[config.mk]
export PLATFORM = ihp-sg13g2
export DESIGN_NAME = clk_freq_meter
export DESIGN_NICKNAME = d
export VERILOG_FILES = /design/src/rtl/clk_freq_meter.sv
export SDC_FILE = /design/constraint.sdc
export NUM_CORES = 1
export LEC_CHECK = 0
export ABC_CLOCK_PERIOD_IN_PS = 1800
export BUFFER_PORTS_ARGS = -buffer_cell sg13g2_buf_4
export CORE_MARGIN = 22
export CORE_UTILIZATION = 40
export CTS_CLUSTER_SIZE = 5
export DETAILED_ROUTE_END_ITERATION = 6
export GPL_TIMING_DRIVEN = 0
export RECOVER_POWER = 25
export SETUP_SLACK_MARGIN = 0.1
export SYNTH_ARGS = -nofsm -noshare
export SYNTH_HDL_FRONTEND = slang
export SYNTH_SLANG_ARGS = --single-unit
[constraint.sdc]
create_clock -name clk -period 1.8 [get_ports clk]
set_clock_uncertainty 0.15 [all_clocks]
set_input_delay 0.27 -clock clk [delete_from_list [all_inputs] [get_ports clk]]
set_output_delay 0.27 -clock clk [all_outputs]
set_load 0.01 [all_outputs]
[src/rtl/clk_freq_meter.sv]
// clk_freq_meter: counts rising edges of async sig_in over a GATE_CYCLES-clk window and publishes
// each window's count with overflow, no-signal and in-range flags.
module clk_freq_meter #(
  parameter int unsigned GATE_CYCLES = 25000000,
  parameter int unsigned CNT_W       = 24,
  parameter int unsigned EXP_MIN     = 0,
  parameter int unsigned EXP_MAX     = 2**24-1
) (
  input  logic             clk,
  input  logic             reset,
  input  logic             enable,
  input  logic             sig_in,
  output logic [CNT_W-1:0] count,
  output logic             count_valid,
  output logic             overflow,
  output logic             no_signal,
  output logic             in_range
);
  localparam int unsigned       GW        = $clog2(GATE_CYCLES);
  localparam logic [GW-1:0]     GATE_LAST = GW'(GATE_CYCLES - 1);
  localparam logic [CNT_W-1:0]  CNT_MAX   = '1;
  logic             s1_q, s1_d, s2_q, s2_d, s3_q, s3_d;
  logic [GW-1:0]    gate_q, gate_d;
  logic [CNT_W-1:0] edge_cnt_q, edge_cnt_d;
  logic             sat_q, sat_d;
  logic [CNT_W-1:0] count_q, count_d;
  logic             valid_q, valid_d;
  logic             overflow_q, overflow_d;
  logic             no_signal_q, no_signal_d;
  logic             in_range_q, in_range_d;
  logic             edge_det, term, lost, win_ovf;
  logic [CNT_W-1:0] edge_sum;
  always_comb begin
    s1_d        = sig_in;
    s2_d        = s1_q;
    s3_d        = s2_q;
    edge_det    = s2_q & ~s3_q;
    term        = enable & (gate_q == GATE_LAST);
    // an edge arriving while the counter already sits at full scale is lost
    lost        = edge_det & (edge_cnt_q == CNT_MAX);
    win_ovf     = sat_q | lost;
    edge_sum    = edge_cnt_q + CNT_W'(edge_det & ~lost);
    gate_d      = (!enable || term) ? '0 : gate_q + 1'b1;
    edge_cnt_d  = (!enable || term) ? '0 : edge_sum;
    sat_d       = enable & ~term & win_ovf;
    valid_d     = term;
    count_d     = term ? edge_sum : count_q;
    overflow_d  = term ? win_ovf : overflow_q;
    no_signal_d = term ? (edge_sum == '0) : no_signal_q;
    in_range_d  = term ? ((32'(edge_sum) + 32'd1 > EXP_MIN) && (32'(edge_sum) <= EXP_MAX) && !win_ovf)
                       : in_range_q;
  end
  always_ff @(posedge clk) begin
    if (reset) begin
      s1_q        <= 1'b0;
      s2_q        <= 1'b0;
      s3_q        <= 1'b0;
      gate_q      <= '0;
      edge_cnt_q  <= '0;
      sat_q       <= 1'b0;
      count_q     <= '0;
      valid_q     <= 1'b0;
      overflow_q  <= 1'b0;
      no_signal_q <= 1'b0;
      in_range_q  <= 1'b0;
    end else begin
      s1_q        <= s1_d;
      s2_q        <= s2_d;
      s3_q        <= s3_d;
      gate_q      <= gate_d;
      edge_cnt_q  <= edge_cnt_d;
      sat_q       <= sat_d;
      count_q     <= count_d;
      valid_q     <= valid_d;
      overflow_q  <= overflow_d;
      no_signal_q <= no_signal_d;
      in_range_q  <= in_range_d;
    end
  end
  assign count       = count_q;
  assign count_valid = valid_q;
  assign overflow    = overflow_q;
  assign no_signal   = no_signal_q;
  assign in_range    = in_range_q;
endmodule

Yosys cells after proc, flatten, opt, wreduce, memory -nomap -nowiden
Cells that the tools add are included.
- register bits: 81
- logic and storage cells: 33
- input port bits: 4
- reductions and logical operators: 6
- $add $sub $neg: 3
- equality and inequality tests: 2
- bitwise operators: 10
- magnitude comparators: 1
- operators with widths (kind ; count):
    24-bit by 1-bit adder with 25-bit output (second input constant) ; 1
    25-bit by 1-bit adder with 25-bit output (second input constant) ; 1
    25-bit equality test (second input constant) ; 1
    25-bit by 1-bit greater-than comparator with 1-bit output (second input constant) ; 1
    24-bit adder ; 1
    1-bit by 24-bit AND with 24-bit output ; 1
    24-bit equality test (second input constant) ; 1
    24-bit zero test ; 1
    1-bit NOT with 24-bit output ; 1
    1-bit AND ; 5
    1-bit zero test ; 2
    1-bit NOT ; 2
    2-bit OR reduction ; 1
    1-bit logical AND ; 1
    1-bit logical OR ; 1
    1-bit OR ; 1

Longest topological paths before layout
Gate-level depths: netlist (run 1).
- depth after elaboration: 9
- depth in mapped cells: 9
- gate-level depth less buffers: 7

Worst setup path before layout (run 1)
Ideal clock, no wire load.
- path type: register -> register
- from: register edge_cnt_q[0]
- to: register no_signal_q (netlist: no_signal)
- slack: 0.206 ns
- buffers on the path: 2
- cell stages (with the launch flop): 10
- arrival: 1.315 ns
- clock period less this slack: 1.594 ns
- cell sequence: dfrbpq_1 -> nand3b_1 -> buf_4 -> or3_1 -> buf_4 -> nor4_2 -> nand2_2 -> a221oi_1 -> nand4_1 -> o21ai_1
- word-level cells in the longest chain between the ends: 6
- ends and longest elaborated chain (what ; RTL line ; RTL):
    from (decl) ; 24 ; logic [CNT_W-1:0] edge_cnt_q, edge_cnt_d;
    from (signal assigned) ; 71 ; edge_cnt_q <= edge_cnt_d;
    24-bit equality test ; 40 ; lost = edge_det & (edge_cnt_q == CNT_MAX);
    1-bit AND ; 40 ;
    1-bit NOT with 24-bit output ; 42 ; edge_sum = edge_cnt_q + CNT_W'(edge_det & ~lost);
    1-bit by 24-bit AND with 24-bit output ; 42 ;
    24-bit adder (*) ; 42 ;
    24-bit zero test (*) ; 49 ; no_signal_d = term ? (edge_sum == '0) : no_signal_q;
    to (signal assigned) ; 76 ; no_signal_q <= no_signal_d;
    to (decl) ; 29 ; logic no_signal_q, no_signal_d;
Every way passes the cells marked *; elsewhere a longest branch is shown, timed or not.
A chain may end at the register's enable or synchronous reset.

Final worst setup path (run 1)
- from: input enable
- to: register valid_q (netlist: count_valid)
- word-level cells in the longest chain between the ends: 1
- ends and longest elaborated chain (what ; RTL line ; RTL):
    from (decl) ; 11 ; input logic enable,
    1-bit AND ; 38 ; term = enable & (gate_q == GATE_LAST);
    to (signal assigned) ; 74 ; valid_q <= valid_d;
    to (decl) ; 27 ; logic valid_q, valid_d;
Every way passes these cells.

==> impl_results.md, run 1 <==
- Run status: finished, violations left
- Failing checks: max-fanout violations
- Worst path slowest cell: dlygate4sd3_1
- Total power: 3.70 mW
- Fin. Hold Viols: 0
- Max Freq: 0.571 GHz
- Tot GR Track Use: 5.80%
- # DRC: 0
- Type of origin of the critical path: input port
- Unrepaired setup endpoints after global routing: true
- Largest family of logic cells by synthesized area: simple AND/OR/NAND/NOR gates
- Crit path largest cell delay: 0.35 ns
- Die area: 31500 sq um
- Antenna violations before repair: 0
- Hold_sp: reset
- Lkg Pwr: 552 nW
- Crit path kind: in -> reg
- Hold Crit Class: in -> reg
- Req. time, crit path: 1.86 ns
- # H-tree levels: 4
- Cell Chain, Critical Path: dlygate4sd3_1, buf_4, nand2_1, nor3_2, nand4_1, buf_1, buf_1, buf_1, buf_1, buf_1, buf_1, buf_1, buf_1, buf_2, nor2_2
- Metal4 wire length: 594 um
- CTS Buf Count: 17
- Final Max Slew Viols: 0
- Number of synthesized register bits: 81
- TAP cells: 0
- Vias per cell: 5.32
- CORE AREA: 17600 sq um
- R2r setup slk: 0.05 ns
- Drt pass-1 iters: 4
- Fraction of synthesized area in multiplexers: 0.509%
- Iter 0 DRT Violations: 155
- Fraction of final layout cells sized beyond drive strength 1: 16.5%
- Reg2Reg Capture Point: count_valid
- CTS tree: done
- Initial Util: 40.5%
- Slew @ Worst Pin: 0.249 ns
- Via count: 3280
- Max-fanout violation count: 1
- Post-synth cell types: 33
- Placer Congestion: 0.468
- Clock Tree Buf Depth: 2
- Largest net degree at the start of global routing: 17
- Routed WL: 13300 um
- Mapped cell area: 7120 sq um
- Clock slew at reported path FFs: 0.03 ns
- Vias in the first global route: 3235
- Period utilisation layout: 97.3%
- VDD IR-drop max: 7880 uV
- Routed WL per cell: 21.6 um
- Compound-Gate Fraction of Synth Area: 5.35%
- Worst reg2reg startpoint: gate_q[9]
- CP Max Fanout: 4
- Antenna-violating nets left: 0
- IO Pins: 32
- Fin Setup TNS: 0 ns
- WL Metal3: 5030 um
- Synthesized instance count: 404
- Power density over cell area: 387 nW/um^2
- Syn_area_per_cell: 17.6 sq um
- Hold path depth: 2
- Reg2reg path depth: 13
- # rows: 35
- Min Tclk post-route: 1.75 ns
- Nets@finish: 608
- YS warnings: 1
- Main synth FF type: dfrbpq_1
- First-pass GRT wire length: 20400 um
- Most used cell, CP: buf_1
- Clk Latency, worst-skew pair: 0.34 ns
- Wl on Metal2: 7690 um
- Die span in y: 177 um
- Root buffer cell: buf_4
- Worst rel slew slack: 90.1%
- Area Overhead vs Synth: 34.1%
- Crit path DAT: 1.82 ns
- Grt ovf: 0
- I/O Buffers: 30
- CP endpoint kind: flip-flop
- TritonCTS Sinks: 81
- Hold endpoint: count[9]
- Post-synthesis simple-gate area fraction: 26.5%
- Final hold slack: 0.0718 ns
- MaxCap Viol Count: 0
- # setup viols final: 0
- Sequential share of the synthesized area: 55.7%
- Die Wd: 177 um
- Diodes inserted: 0
- Dpl hpwl: 9610 um
- XOR/XNOR share of the synthesized area: 8.76%
-- what timing repair did --
| action | in CTS | in global routing |
|---|---|---|
| hold endpoints to repair | 2 | 0 |
| endpoints found under the setup margin | 66 | 63 |
| hold buffers | 2 | 0 |
| pin swaps | 14 | 31 |
| setup buffers | 29 | 26 |
| gates resized for setup | 30 | 56 |
-- kinds of logic (layout without fill, tap and decap cells) --
kind of cell              after synthesis  count (layout)
and+or+nand+nor                       209             209
DFF                                    81              81
xor gates and xnor gates               43              43
AOI/OAI and AO/OA                      41              41
buffers and inverters                  27             160
muxes                                   2               2
other                                   1              81
-- report_power, final --
group | total, mW | switching (mW) | internal (mW)
Clock | 1.19 | 0.490 | 0.695
Sequential | 2.44 | 0.00233 | 2.44
Combinational | 0.0681 | 0.0463 | 0.0218
Total | 3.70 | 0.538 | 3.16
-- layout by cell type, fill, tap and decap left out, types with 13 or more instances in the layout --
master | Yosys | layout
buf_4 | 4 | 16
dfrbpq_1 | 81 | 69
dlygate4sd2_1 | 0 | 14
nand3_1 | 14 | 14
nor2_1 | 66 | 62
inv_1 | 5 | 20
o21ai_1 | 24 | 24
and2_1 | 25 | 23
xnor2_1 | 18 | 18
buf_2 | 1 | 13
buf_8 | 0 | 27
buf_1 | 16 | 64
tiehi | 1 | 81
nand2_1 | 38 | 33
nand4_1 | 18 | 18
xor2_1 | 25 | 25
-- final cells by class --
type	count	area [sq um]
inverter	6	34.5
timing repair buffer	101	1110
multi-input combinational	295	3030
fill	977	8040
buffer	21	321
clock buffer	17	392
tie	81	588
clock inverter	15	81.6
sequential	81	3990
-- worst max-delay path by stage --
stage                              from  slack (ns)          end  cells after the start
final                            enable        0.05  count_valid                     15
after floorplan           edge_cnt_q[0]        0.21    no_signal                      9
after CTS                     gate_q[1]        0.10    gate_q[1]                     11
after global routing         gate_q[13]       -0.03  count_valid                     13
after global placement       gate_q[13]       -0.06    gate_q[1]                      8
after detailed placement      gate_q[0]       -0.30    gate_q[1]                     11
-- registers in the layout, indices dropped and copies added (netlist names) --
name	cells
gate_q	25
count	24
edge_cnt_q	24
count_valid	1
in_range	1
no_signal	1
overflow	1
s1_q	1
s2_q	1
s3_q	1
sat_q	1
-- Yosys cell counts (2+ instances only) --
cell / n / area share [%]
mux2_1: 2 / 0.51
dfrbpq_1: 81 / 56
buf_4: 4 / 0.82
buf_1: 16 / 1.6
or3_1: 3 / 0.53
nand2_1: 38 / 3.9
xor2_1: 25 / 5.1
and2_1: 25 / 3.2
nor4_2: 4 / 1.2
and3_1: 3 / 0.53
nand3_1: 14 / 1.8
nand4_1: 18 / 2.8
xnor2_1: 18 / 3.7
nor4_1: 4 / 0.61
or4_1: 4 / 0.82
o21ai_1: 24 / 3.1
nor2b_1: 9 / 1.1
and4_1: 5 / 1.0
nand2b_1: 3 / 0.38
a21oi_1: 15 / 1.9
nor3_1: 7 / 0.89
inv_1: 5 / 0.38
nand2_2: 2 / 0.31
nor2_1: 66 / 6.7
-- critical path: cells and delay by family --
family	cells	cell delay [ns]
buf+inv	11	1.11
simple gates	4	0.44
-- metal layers --
layer,vias to the layer above,global-route usage [%],part of all wire [%]
Metal1,1756,-,-
Metal2,1424,16.0,58
Metal3,100,8.13,38
Metal4,0,0,4.5
Metal5,-,0,0
-- stage by stage --
step                      cells  area (sq um)  util, %  worst slack [ns]
after floorplan             484          7700        -             0.206
after global placement      514          8140     46.3           -0.0611
after detailed placement    528          8240     46.8            -0.302
after CTS                   591          9080     51.6             0.101
after global routing        617          9550     54.3           -0.0343
final                       617          9550     54.3            0.0487
Power figures use the tool's default switching activity.
==> run 2: changes to the inputs <==
--- a/config.mk
+++ b/config.mk
@@ -11,7 +11,6 @@
 export CORE_UTILIZATION = 40
 export CTS_CLUSTER_SIZE = 5
 export DETAILED_ROUTE_END_ITERATION = 6
-export GPL_TIMING_DRIVEN = 0
 export RECOVER_POWER = 25
 export SETUP_SLACK_MARGIN = 0.1
 export SYNTH_ARGS = -nofsm -noshare
==> run 2 against run 1 <==
  * Global-route usage fell by 0.38 points
  * Largest power group unchanged
  * The run still ends with max-fanout violations unresolved
  * First-iteration DRC count stayed put
  * Non-clock buffer count is 2 lower
  * Hold slack improved by 0.041 ns
  * Critical path type is now reg -> reg
  * Register-to-register slack better by 0.04 ns
  * Via count fell by 1.0%
  * Setup slack improved by 0.036 ns
  * Combinational power shrank 16%
==> impl_results.md, run 2 (synthesis gave the netlist of run 1 again) <==
- Placed cells: 531 (+0.57%)
- CTS Buf Count: 17 (unchanged)
- Fin util: 52.3% (-2.0 points)
- Drt pass-1 iters: 4 (unchanged)
- TritonCTS Sinks: 81 (unchanged)
- Final Max Slew Viols: 0 (unchanged)
- Final worst slack: 0.0851 ns (+0.0363 ns)
- Fraction of final layout cells sized beyond drive strength 1: 11.9% (-4.7 points)
- # DRC: 0 (unchanged)
- Lkg Pwr: 567 nW (+2.6%)
- Dpl hpwl: 9180 um (-4.5%)
- Fin. Hold Viols: 0 (unchanged)
- Clock slew at reported path FFs: 0.03 ns (about the same)
- IO Pins: 32 (unchanged)
- Register with the most flip-flops: gate_q
- Tot GR Track Use: 5.42% (-0.38 points)
- Crit path kind: reg -> reg
- TAP cells: 0 (unchanged)
- Non-Filler Instances: 615 (-0.32%)
- CP Max Fanout: 6 (+2)
- Nets@finish: 606 (-0.33%)
- Die span in y: 177 um (unchanged)
- Iter 0 DRT Violations: 155 (unchanged)
- Area Overhead vs Synth: 29.1%
- Max reg flops: 25 (unchanged)
- Worst rel slew slack: 89.5% (-0.54 points)
- Routed WL: 12600 um (-5.2%)
- Placer Congestion: 0.469 (+0.13%)
- Root buffer cell: buf_4
- Slew @ Worst Pin: 0.263 ns (+0.0135 ns)
- Req. time, crit path: 1.87 ns (about the same)
- Power density over cell area: 401 nW/um^2 (+3.6%)
- Die area: 31500 sq um (unchanged)
- Min Tclk post-route: 1.71 ns (-0.0363 ns)
- Commonest non-fill, non-tap cell in the layout: tiehi
- Antenna violations before repair: 0 (unchanged)
- VDD IR-drop max: 6060 uV (-23%)
- Vias in the first global route: 3202 (-1.0%)
- Initial Util: 40.5% (unchanged)
- Clock Tree Buf Depth: 2 (unchanged)
- Type of origin of the critical path: flip-flop
- Largest net degree at the start of global routing: 17 (unchanged)
- # H-tree levels: 4 (unchanged)
- Failing checks: max-fanout violations
- # setup viols final: 0 (unchanged)
- Diodes inserted: 0 (unchanged)
- Most frequent cells in the layout: tiehi, buf_1, dfrbpq_1
- FILL cells: 987 (+1.0%)
- Routed WL per cell: 20.5 um (-4.9%)
- Antenna-violating nets left: 0 (unchanged)
- Max-fanout violation count: 1 (unchanged)
- Period utilisation layout: 95.3% (-2.0 points)
- R2r setup slk: 0.09 ns (+0.04 ns)
- Grt ovf: 0 (unchanged)
- Max Freq: 0.583 GHz (+2.1%)
- First-pass GRT wire length: 19600 um (-3.8%)
- Clk Latency, worst-skew pair: 0.34 ns (about the same)
- # rows: 35 (unchanged)
- Vias per cell: 5.28 (-0.68%)
- Hold Crit Class: reg -> reg
- CTS tree: done
- Die Wd: 177 um (unchanged)
- MaxCap Viol Count: 0 (unchanged)
- Worst slack at placement: 0.0336 ns (+0.335 ns)
- Fin Setup TNS: 0 ns (unchanged)
- Unrepaired setup endpoints after global routing: true
- Run status: finished, violations left
- Crit path DAT: 1.78 ns (-0.04 ns)
- CP endpoint kind: flip-flop
- CORE AREA: 17600 sq um (unchanged)
- Via count: 3247 (-1.0%)
- I/O Buffers: 31 (+3.3%)
==> run 2: critical path, stage by stage, from the launching register on <==
cell,delay [ns]
dfrbpq_2,0.18
nand3b_1,0.12
or3_2,0.25
buf_1,0.10
buf_1,0.06
buf_1,0.07
buf_1,0.07
buf_1,0.06
buf_1,0.07
buf_1,0.08
nor2_2,0.07
xnor2_1,0.11
o21ai_1,0.10
and2_1,0.10
==> run 2: final timing paths <==
kind / start / end / depth (start not counted)
max: s3_q / count[4] / 13
min: s1_q / s2_q / 1
max reg2reg: s3_q / count[4] / 13
min reg2reg: s1_q / s2_q / 1
==> run 2: repair_timing <==
action	in CTS	in global routing
pin swaps	6	24
setup buffers	9	40
hold endpoints to repair	3	0
hold buffers	3	0
resized for setup	2	32
endpoints found under the setup margin	8	67
==> run 2: layout make-up <==
class | instances | area [sq um] | area share [%]
clock inverter | 15 | 81.6 | 0.888
timing repair buffer | 120 | 1120 | 12.1
sequential | 81 | 3980 | 43.3
clock buffer | 17 | 392 | 4.26
inverter | 6 | 34.5 | 0.375
tie | 81 | 588 | 6.39
multi-input combinational | 295 | 3000 | 32.6
==> run 2: metrics by stage <==
step / hold slack [ns] / power, mW / area, sq um
after floorplan: 0.0964 / 2.50 / 7700
after global placement: 0.106 / 2.52 / 8260
after detailed placement: 0.103 / 2.52 / 8260
after CTS: 0.115 / 3.71 / 8870
after global routing: 0.128 / 3.79 / 9200
final: 0.113 / 3.69 / 9200
==> run 2: power breakdown <==
group	internal (mW)	total, mW	switching (mW)
Sequential	2.44	2.44	0.00248
Clock	0.695	1.19	0.495
Combinational	0.0153	0.0574	0.0420
==> run 2: layer usage <==
layer / vias up / global-route usage [%] / routed length [um]
Metal5: - / 0 / 0
Metal4: 0 / 0.0291 / 532
Metal3: 89 / 7.98 / 4900
Metal2: 1404 / 14.5 / 7200
Metal1: 1754 / - / -
